$ cat src/rtl/control_register_write_controller.sv
// Sequences CR0-CR7 register file writes for the paging, task-switch and execute units,
// including the TLB and pipeline flush handshakes that CR0/CR3 changes require.
module control_register_write_controller #(
  parameter bit         TLB_FLUSH_ON_PG = 1'b1,
  parameter logic [3:0] LMSW_MASK       = 4'hF
) (
  input  logic        clock,
  input  logic        reset,
  input  logic [31:0] cr0_current,
  input  logic [31:0] cr3_current,
  input  logic        pf_req,
  input  logic [31:0] pf_addr,
  output logic        pf_ack,
  input  logic        ts_req,
  input  logic [31:0] ts_cr3,
  output logic        ts_ack,
  input  logic        ex_req,
  input  logic [1:0]  ex_op,
  input  logic [2:0]  ex_index,
  input  logic [31:0] ex_data,
  output logic        ex_ack,
  output logic        ex_fault,
  output logic        cr_write_enable,
  output logic [2:0]  cr_write_index,
  output logic [31:0] cr_write_data,
  output logic        tlb_flush_req,
  input  logic        tlb_flush_ack,
  output logic        pipe_flush_req,
  input  logic        pipe_flush_ack,
  output logic        busy
);

  typedef enum logic [2:0] {IDLE, WRITE, TLB, PIPE, DONE} state_t;
  typedef enum logic [1:0] {SRC_NONE, SRC_PF, SRC_TS, SRC_EX} src_t;

  localparam logic [1:0] OP_MOV  = 2'b00;
  localparam logic [1:0] OP_CLTS = 2'b01;
  localparam logic [1:0] OP_LMSW = 2'b10;

  state_t      state, state_next;
  src_t        src_q, grant_src;
  logic        tlb_q, pipe_q, fault_q;
  logic        grant_tlb, grant_pipe, grant_fault;
  logic [2:0]  index_q, grant_index;
  logic [31:0] data_q, grant_data;
  logic [31:0] lmsw_data;
  logic        pe_change, pg_change;
  logic        unused_bits;

  // CR3 low bits never reach the register file, so they take no part in decisions
  assign unused_bits = ^{cr3_current[11:0], ts_cr3[11:0]};

  assign pe_change = ex_data[0] ^ cr0_current[0];
  assign pg_change = ex_data[31] ^ cr0_current[31];

  // LMSW may set PE but can never clear it
  always_comb begin
    lmsw_data = cr0_current;
    for (int i = 0; i < 4; i++) begin
      if (LMSW_MASK[i]) lmsw_data[i] = ex_data[i];
    end
    if (LMSW_MASK[0]) lmsw_data[0] = ex_data[0] | cr0_current[0];
  end

  // Fixed-priority grant and write-image decode, evaluated only while IDLE
  always_comb begin
    grant_src   = SRC_NONE;
    grant_index = 3'd0;
    grant_data  = 32'd0;
    grant_tlb   = 1'b0;
    grant_pipe  = 1'b0;
    grant_fault = 1'b0;
    if (pf_req) begin
      grant_src   = SRC_PF;
      grant_index = 3'd2;
      grant_data  = pf_addr;
    end else if (ts_req) begin
      grant_src   = SRC_TS;
      grant_index = 3'd3;
      grant_data  = {ts_cr3[31:12], 12'd0};
      grant_tlb   = (ts_cr3[31:12] != cr3_current[31:12]);
    end else if (ex_req) begin
      grant_src = SRC_EX;
      case (ex_op)
        OP_MOV: begin
          case (ex_index)
            3'd0: begin
              grant_data = ex_data;
              grant_pipe = pe_change | pg_change;
              grant_tlb  = TLB_FLUSH_ON_PG & pg_change;
            end
            3'd2: begin
              grant_index = 3'd2;
              grant_data  = ex_data;
            end
            3'd3: begin
              grant_index = 3'd3;
              grant_data  = {ex_data[31:12], 12'd0};
              grant_tlb   = 1'b1;
            end
            default: grant_fault = 1'b1;
          endcase
        end
        OP_CLTS: grant_data = cr0_current & ~32'h0000_0008;
        OP_LMSW: begin
          grant_data = lmsw_data;
          grant_pipe = lmsw_data[0] ^ cr0_current[0];
        end
        default: grant_fault = 1'b1;
      endcase
    end
  end

  always_comb begin
    state_next = state;
    case (state)
      IDLE:  if (grant_src != SRC_NONE) state_next = grant_fault ? DONE : WRITE;
      WRITE: state_next = tlb_q ? TLB : (pipe_q ? PIPE : DONE);
      TLB:   if (tlb_flush_ack) state_next = pipe_q ? PIPE : DONE;
      PIPE:  if (pipe_flush_ack) state_next = DONE;
      DONE:  state_next = IDLE;
      default: state_next = IDLE;
    endcase
  end

  always_ff @(posedge clock or posedge reset) begin
    if (reset) begin
      state   <= IDLE;
      src_q   <= SRC_NONE;
      tlb_q   <= 1'b0;
      pipe_q  <= 1'b0;
      fault_q <= 1'b0;
    end else begin
      state <= state_next;
      if (state == IDLE) begin
        src_q   <= grant_src;
        tlb_q   <= grant_tlb;
        pipe_q  <= grant_pipe;
        fault_q <= grant_fault;
      end
    end
  end

  always_ff @(posedge clock) begin
    if (state == IDLE) begin
      index_q <= grant_index;
      data_q  <= grant_data;
    end
  end

  assign cr_write_enable = (state == WRITE);
  assign cr_write_index  = cr_write_enable ? index_q : 3'd0;
  assign cr_write_data   = cr_write_enable ? data_q : 32'd0;
  assign tlb_flush_req   = (state == TLB);
  assign pipe_flush_req  = (state == PIPE);
  assign busy            = (state != IDLE);
  assign pf_ack          = (state == DONE) && (src_q == SRC_PF);
  assign ts_ack          = (state == DONE) && (src_q == SRC_TS);
  assign ex_ack          = (state == DONE) && (src_q == SRC_EX);
  assign ex_fault        = ex_ack && fault_q;

endmodule
$ cat config.mk
export PLATFORM = ihp-sg13g2
export DESIGN_NAME = control_register_write_controller
export DESIGN_NICKNAME = d
export VERILOG_FILES = /design/src/rtl/control_register_write_controller.sv
export SDC_FILE = /design/constraint.sdc
export NUM_CORES = 1
export LEC_CHECK = 0
export BUFFER_PORTS_ARGS = -buffer_cell sg13g2_buf_4
export CAP_MARGIN = 20
export CORE_MARGIN = 20
export CORE_UTILIZATION = 48
export DETAILED_ROUTE_END_ITERATION = 7
export GPL_TIMING_DRIVEN = 0
export PLACE_DENSITY = 0.94
export SLEW_MARGIN = 20
export SYNTH_ARGS = -nofsm -noshare
export SYNTH_HDL_FRONTEND = slang
export SYNTH_SLANG_ARGS = --single-unit
$ cat constraint.sdc
create_clock -name clock -period 3.1 [get_ports clock]
set_clock_uncertainty 0.15 [all_clocks]
set_input_delay 0.62 -clock clock [delete_from_list [all_inputs] [get_ports clock]]
set_output_delay 0.62 -clock clock [all_outputs]
set_load 0.01 [all_outputs]
* Word level (Yosys, flattened, before mapping)
Cells that the tools add are included.
Widths: inputs -> output; s select.
** Storage, ports and cells
- Bits in registers :: 43
- Logic and storage cells :: 82
- Output and inout bits :: 43
- Bits of input ports :: 172
** Cells by class
- Eq/ne operators :: 15
- Multiplexer cells :: 36
- Bitwise logic cells :: 7
- Reductions and logical operators :: 15
** Operators by type and width (count)
- $mux 32 :: 4
- $pmux 32 s3 :: 1
- $pmux 32 s2 :: 1
- $mux 3 :: 7
- $ne 20x20->1 :: 1
- $mux 1 :: 13
- $eq 3x2->1 const B :: 4
- $pmux 3 s4 :: 1
- $mux 2 :: 5
- $eq 2x2->1 const B :: 3
- $logic_not 3->1 :: 2
- $pmux 1 s2 :: 3
- $reduce_or 2->1 :: 3
- $eq 2x1->1 const B :: 2
- $logic_and 1x1->1 :: 4
- $ne 2x1->1 const B :: 2
- $pmux 2 s2 :: 1
- $reduce_or 4->1 :: 1
- $eq 3x1->1 const B :: 1
- $eq 3x3->1 const B :: 1
- $reduce_and 3->1 :: 1
- $reduce_bool 3->1 :: 1
- $reduce_or 3->1 :: 1
- $xor 1x1->1 :: 3
- other kinds (5) :: 7

* Longest topological paths before layout
Gate-level depths: netlist of the first run.
- Word-level depth :: 10
- Gate-level depth with buffers :: 7
- Gate-level depth less buffers :: 5

* Worst setup path before layout of the first run
No wires, ideal clock.
- Path type :: reg2out
- From :: register state[0]
- To :: output cr_write_data[22]
- Arrival :: 0.823 ns
- Setup slack :: 1.507 ns
- Cell stages (with the launch flop) :: 6
- Path buffers :: 2
- Data required time :: 2.330 ns
- Cell sequence :: dfrbpq_1 inv_1 nor3_1 buf_1 buf_1 and2_1
** On the way
- Longest elaborated chain between the ends :: 2
** RTL lines
- start: declaration :: RTL line 40 : state_t state, state_next;
- start signal: assignment :: RTL line 134 : state <= state_next;
- $eq 3x1->1 :: RTL line 151 : assign cr_write_enable = (state == WRITE);
- via cr_write_enable :: RTL line 23 : output logic cr_write_enable,
- $mux 32 :: RTL line 153 : assign cr_write_data = cr_write_enable ? data_q : 32'd0;
- end: declaration :: RTL line 25 : output logic [31:0] cr_write_data,
The timed path passes the listed nets, and every way through them passes these cells.

* Final worst setup path of the first run
- From :: register state[0]
- To :: output cr_write_data[24]
** On the way
- Longest elaborated chain between the ends :: 2
** RTL lines (RTL line)
- $eq 3x1->1 :: 151
- $mux 32 :: 153
No other way between the ends.

==> impl_results.md, run 1 <==
* CTS buffer count at 9
* Vias at approximately 3.6k
* WHS Endpoint: data_q[29]
* Setup_tns at 0 ns
* Hpwl dp at about 16 mm
* Register-to-Register Setup Slack at between 1.5 and 2 ns
* RR Endpoint: data_q[22]
* Syn Inst Count at between 300 and 400
* Clock power share at under 10%
* Area contributors post-synth: dfrbpq_1, a22oi_1, and2_1
* Main synth FF type: dfrbpq_1
* All-Layer GR Usage at about an eighth
* Final WL at between 15 and 20 mm
* TritonRoute pass-1 iters at 4
* Gpl congestion at between 0.6 and 0.7
* Layout area overhead at 63.2%
* Non-Filler Instances at 623
* Largest net degree at the start of global routing at 9
* Combined area of all synthesized cells at 0.00519 mm2
* Fraction of layout cells with a size suffix above 1 at approximately a third
* Longest Clk Path Bufs at 2
* Fin crit share at around 75%
* Final hold vios at 0
* Achievable Freq at 0.430 GHz
* Final nets at between 700 and 800
* Clock Root Buffer: buf_4
* Pwr Density at a little under 300 mW/mm2
* TritonCTS clock tree: built
* Net Sw Frac at about a third
* Die area at roughly 0.021 mm2
* Status: complete, no violations
* RSZ-0062 raised after global routing: false
* Initial Util at 51.0%
* Hold slack at about 0.14 ns
* Final setup viols at 0
* P_sw at ~0.78 mW
* Vias/cell at a little under 6
* First-pass GRT wire length at between 20 and 30 mm
* Fin crit period at between 2 and 2.5 ns
* Crit Path Class: register to primary output
* Mean post-synth cell area at approximately 14 um2
* Max-Cap Viols at 0
* CTS-repair resized insts at 0
* Skew-Pair Late Insertion Delay at 0.23 ns
* Worst slew pin tran at 0.386 ns
* Worst min-delay path startpoint: data_q[29]
* Wirelength per Cell at 29.9 um
* Synth Register Bits at 42
* Pleak at about 190 nW
* Number of synthesis warnings at 1
* Grt ovf at 0
* Setup bufs post-CTS at 0
* Ant. Diodes at 0
* Hold WC Path Type: register to register
* CTS H-Tree Depth at 3
* P_int at about 1.7 mW
* Max-fanout violation count at 0
* CTS sink cnt at between 40 and 50
* Post-synth top area share at about two fifths
* Vias in the first global route at approximately 3.7k
* Combinational Power Share at 43.6%
* Initial antenna violation count at 0
* IO Pins at 215
* Port Buffer Count at ~190
* CP Max Fanout at 8
* WP data arrival at 1.55 ns
* Sequential power share at approximately 47%
* Die height at approximately 140 um
* Distinct cells, synth at 31
* N_taps at 0
* Slew HR at a little over four fifths
* Row cnt at 26
* VDD IR max at between 0.003 and 0.004 V
* Number of nets with antenna violations after routing at 0
* Most common cell in the netlist: a22oi_1
* Drt initial violations at roughly 320
* CTS clk-pin slew, worst paths at about 0.040 ns
* Core area at 0.0102 mm2
* Hold path depth at 2
* Startpoint Class: register
* Die width at between 100 and 150 um
* CP endpoint kind: primary output
* Final Max Tran Viols at 0
* Reg2Reg Depth at 8
* Yosys top cell by area: dfrbpq_1
* Critical Path RT at ~2.3 ns
* Hold bufs inserted after CTS at 0
* Sequential cell area fraction in the yosys report at about two fifths
* Number of placed instances with taps included at a little over 600
* DRC at 0
* Critical R2R Launch: state[1]
* Commonest cells post-synth: a22oi_1, dfrbpq_1, and2_1
* Layout Utilization at 83.2%
-- cell usage in the layout (no fill, tap or decap) --
cell and instances:
buf_4 197, a22oi_1 45, dfrbpq_1 42, and2_1 40
inv_1 38, buf_1 36, tiehi 34, o21ai_1 32
nand2_1 28, a21oi_1 20, xor2_1 18, a221oi_1 18
nor2_1 17, nor3_1 9, nor2b_1 7, nor4_1 7
buf_2 6, a21o_1 5, xnor2_1 4, nor2b_2 3
buf_8 3, nor3_2 2, nand4_1 2, or2_1 2
nand2_2 1, inv_2 1, nand3_1 1, or3_1 1
mux2_1 1, nand3b_1 1, and4_1 1, tielo 1
-- worst max-delay path by stage --
stage / startpoint / endpoint / slack, ns / depth (start not counted)
floorplan: state[0] / cr_write_data[22] / 1.51 / 5
CTS: state[0] / cr_write_data[24] / 0.77 / 8
global placement: ex_op[0] / data_q[30] / 1.21 / 6
global route: state[0] / cr_write_data[22] / 0.64 / 8
finish: state[0] / cr_write_data[24] / 0.78 / 8
detailed placement: ex_op[0] / data_q[30] / 0.95 / 7
-- power by group through the flow --
stage          clock [mW]  combinational [mW]  sequential [mW]
6_report            0.246                1.08             1.16
5_1_grt             0.264                1.18             1.17
4_1_cts             0.247                1.08             1.16
3_5_place_dp            0                1.07             1.17
3_3_place_gp            0               0.979             1.15
2_1_floorplan           0               0.539             1.14
-- sequential cells by signal, indices dropped and copies added (netlist names) --
register  cells
pipe_q        1
fault_q       1
index_q       2
src_q         2
state         3
tlb_q         1
data_q       32
-- logic make-up (layout without fill, tap and decap cells) --
kind of cell	after synthesis	in the layout	share of synthesized area, %
xor+xnor	22	22	6.15
buf+inv	57	281	8.00
mux	1	1	0.350
other cells	2	35	0.280
simple gates	122	122	20.8
flops	42	42	39.6
compound gates	120	120	24.7
-- per-layer routing --
metal	global-route usage (%)	wire (um)	vias to the layer above	share of wire [%]
Metal4	0.0880	983	0	5.3
Metal1	-	-	1800	-
Metal5	0	0	-	0
Metal3	19.4	8640	161	46
Metal2	30.1	9010	1665	48
-- area by class of cell --
class,instances,area [um2]
Timing Repair Buffer,209,2880
Multi-Input combinational cell,265,2710
Sequential cell,42,2060
Fill cell,409,1710
Tie cell,35,254
Buffer,24,234
Inverter,33,181
Clock buffer,9,131
Clock inverter,6,32.7
-- worst max-delay path: stages (launching register included) --
cell and delay, ns:
dfrbpq_1 0.23, inv_1 0.11, nor3_1 0.09, buf_1 0.13, buf_1 0.19, buf_1 0.16
buf_1 0.18, and2_1 0.14, buf_4 0.10
-- per-stage QoR --
stage	power [mW]	setup WS, ns	instance area [um2]
6_report	2.48	0.775	8480
3_3_place_gp	2.13	1.21	8160
5_1_grt	2.61	0.636	8480
2_1_floorplan	1.67	1.51	5430
3_5_place_dp	2.24	0.950	8310
4_1_cts	2.48	0.768	8480
Power figures use the tool's default switching activity.
==> run 2: changes to the inputs <==
--- a/config.mk
+++ b/config.mk
@@ -5,13 +5,14 @@
 export SDC_FILE = /design/constraint.sdc
 export NUM_CORES = 1
 export LEC_CHECK = 0
+export ABC_AREA = 1
 export BUFFER_PORTS_ARGS = -buffer_cell sg13g2_buf_4
 export CAP_MARGIN = 20
 export CORE_MARGIN = 20
-export CORE_UTILIZATION = 48
+export CORE_UTILIZATION = 42
 export DETAILED_ROUTE_END_ITERATION = 7
 export GPL_TIMING_DRIVEN = 0
-export PLACE_DENSITY = 0.94
+export PLACE_DENSITY = 0.84
 export SLEW_MARGIN = 20
 export SYNTH_ARGS = -nofsm -noshare
 export SYNTH_HDL_FRONTEND = slang
==> constraint.sdc (replaced) <==
create_clock -name clock -period 2.05 [get_ports clock]
set_clock_uncertainty 0.15 [all_clocks]
set_input_delay 0.41 -clock clock [delete_from_list [all_inputs] [get_ports clock]]
set_output_delay 0.41 -clock clock [all_outputs]
set_load 0.01 [all_outputs]
==> run 2 against run 1 <==
Effect of this change: total power increased by 68%; clock power increased by 56%; synthesized area increased by 15%; critical path type unchanged; critical path depth decreased by 1.
==> impl_results.md, run 2 <==
* Final WL at a little over 20 mm
* Die area at around 0.025 mm2
* Final setup viols at 0
* Vias at 4077
* Largest registers: data_q: 32 flops, state: 3 flops
* CP endpoint kind: primary output
* Register-to-Register Setup Slack at 0.40 ns
* Net Sw Frac at 34.0%
* Distinct cells, synth at 30
* Worst min-delay path startpoint: data_q[26]
* Hold WC Path Type: register to register
* Filler instances at between 700 and 800
* Clock Root Buffer: buf_4
* Startpoint Class: register
* Grt ovf at 0
* Final Max Tran Viols at 0
* Hold bufs inserted after CTS at 0
* Synth Register Bits at 42
* Slew HR at roughly 89%
* Post-place instance area at approximately 0.0090 mm2
* Vias in the first global route at between 4k and 5k
* N_taps at 0
* Port Buffer Count at ~190
* Reg2Reg Depth at 8
* Fraction of layout cells with a size suffix above 1 at 33.2%
* Crit Path Class: register to primary output
* First-pass GRT wire length at about 30 mm
* Combined area of all synthesized cells at 0.00595 mm2
* Largest net degree at the start of global routing at 9
* Row cnt at 30
* Initial Util at approximately 44%
* CTS-repair resized insts at 0
* RR Endpoint: src_q[0]
* Sequential power share at a little over two fifths
* Crit path buffers/inverters at 6
* Final nets at 911
* Longest Clk Path Bufs at 2
* Final hold vios at 0
* Fin crit period at a little under 2 ns
* CTS clk-pin slew, worst paths at ~0.040 ns
* Hold slack at about 0.15 ns
* Metal4 wire length at 1.17 mm
* Critical R2R Launch: state[0]
* DRC at 0
* Core area at 0.0134 mm2
* Number of nets with antenna violations after routing at 0
* Die height at between 150 and 200 um
* Critical Path RT at between 1 and 1.5 ns
* CTS sink cnt at 42
* Max FFs per register at 32
* Area contributors post-synth: dfrbpq_1, nand2_1, nor2_1
* Commonest cells post-synth: nand2_1, inv_1, nor2_1
* Non-Filler Instances at roughly 740
* Wirelength per Cell at 28.0 um
* Ant. Diodes at 0
* VDD IR max at approximately 0.012 V
* CTS buffer count at 9
* TritonCTS clock tree: built
* Layout area overhead at 54.4%
* Layout Utilization at about two thirds
* Combinational Power Share at about half
* Main synth FF type: dfrbpq_1
* All-Layer GR Usage at a little over a tenth
* RSZ-0062 raised after global routing: false
* Post-route setup slack at around 0.12 ns
* Skew-Pair Late Insertion Delay at about 0.23 ns
* Vias/cell at around 5.5
* TritonRoute pass-1 iters at 4
* Number of placed instances with taps included at 728
* WHS Endpoint: data_q[26]
* Number of synthesis warnings at 1
* Hpwl dp at around 18 mm
* Worst path max stage delay at approximately 0.24 ns
* CP cell instances: nor3_1 > buf_2 > inv_2 > buf_4 > buf_1 > buf_2 > buf_4
* Fin crit share at a little over nine tenths
* Slowest CP cell: dfrbpq_1
* Syn Inst Count at ~500
* CP top delay family: buffers and inverters
* Yosys top cell by area: dfrbpq_1
* Setup_tns at 0 ns
* Metal3 wire len at around 8.9 mm
* Post-layout instance area at between 0.009 and 0.01 mm2
* WP data arrival at ~1.4 ns
* Max-Cap Viols at 0
* Worst slew pin tran at approximately 0.27 ns
* Power Total at approximately 4.2 mW
* CTS H-Tree Depth at 3
* Initial antenna violation count at 0
* Max-fanout violation count at 0
* Most common cell in the netlist: nand2_1
* Die width at ~160 um
* CP Max Fanout at 8
* Pleak at 333 nW
* Gpl congestion at 0.615
* Setup bufs post-CTS at 0
* Achievable Freq at ~0.52 GHz
* Pwr Density at 453 mW/mm2
* Drt initial violations at ~230
* P_sw at around 1.4 mW
* Commonest non-fill, non-tap cell in the layout: buf_4
* Status: complete, no violations
* Most frequent cells in the layout: buf_4, inv_1, nand2_1
* Post-synth top area share at approximately 35%
* Clock power share at a little under a tenth
* Mean post-synth cell area at 12.2 um2
* Hold path depth at 2
* Sequential cell area fraction in the yosys report at approximately 35%
* Largest register by flop count: data_q
* Metal2 WL at between 10 and 15 mm
* Post-place setup slack at about 0.064 ns
* P_int at approximately 2.7 mW
* IO Pins at ~220
[run 2: cell types whose count changed in the layout (fill, tap and decap cells not counted), moves of 16 or more]
cell	change
nand2_1	+42
nor2_1	+49
inv_1	+37
nand3_1	+22
a22oi_1	-16
nand2b_1	+17
and2_1	-34
[run 2: routing by layer]
metal   vias up  part of all wire (%)  global-route usage [%]
Metal1     2081                     -                       -
Metal2     1835                    51                    27.4
Metal3      154                    43                    16.9
Metal4        7                   5.6                   0.730
Metal5        -                  0.41                       0
[run 2: power by group through the flow]
| stage | combinational [mW] | clock [mW] | sequential [mW] |
|---|---|---|---|
| 2_1_floorplan | 1.03 | 0 | 1.74 |
| 3_3_place_gp | 1.88 | 0 | 1.75 |
| 3_5_place_dp | 2.02 | 0 | 1.77 |
| 4_1_cts | 2.03 | 0.390 | 1.75 |
| 5_1_grt | 2.22 | 0.427 | 1.77 |
| 6_report | 2.03 | 0.383 | 1.75 |
[run 2: area by class of cell]
type	instances	area, um2	area share, %
multi-input combinational	347	3170	34.5
sequential	42	2060	22.4
clock inverter	6	32.7	0.355
timing repair buffer	205	2830	30.8
tie	35	254	2.76
clock buffer	9	131	1.42
buffer	25	298	3.24
inverter	74	415	4.52
[run 2: logic make-up after synthesis]
kind of cell              after synthesis  share of synthesized area, %
and+or+nand+nor                       240                          33.3
buffers and inverters                  99                          12.0
AOI/OAI and AO/OA                      96                          17.2
DFF                                    42                          34.6
xor gates and xnor gates               11                          2.68
other                                   2                         0.244
[run 2: worst min-delay path: cells and delay by family (launching register included)]
kind	cells	cell delay [ns]
AOI/OAI and AO/OA	1	0.05
buffers and inverters	1	0.04
DFF	1	0.17
[run 2: worst max-delay path by stage]
stage / slack (ns) / from / end / cells after the start
5_1_grt: 0.03 / state[0] / busy / 7
6_report: 0.12 / state[0] / busy / 7
3_5_place_dp: 0.06 / ts_req / data_q[23] / 10
4_1_cts: 0.05 / state[0] / cr_write_data[18] / 7
3_3_place_gp: 0.46 / state[0] / cr_write_data[18] / 6
2_1_floorplan: 0.73 / pf_req / data_q[0] / 9
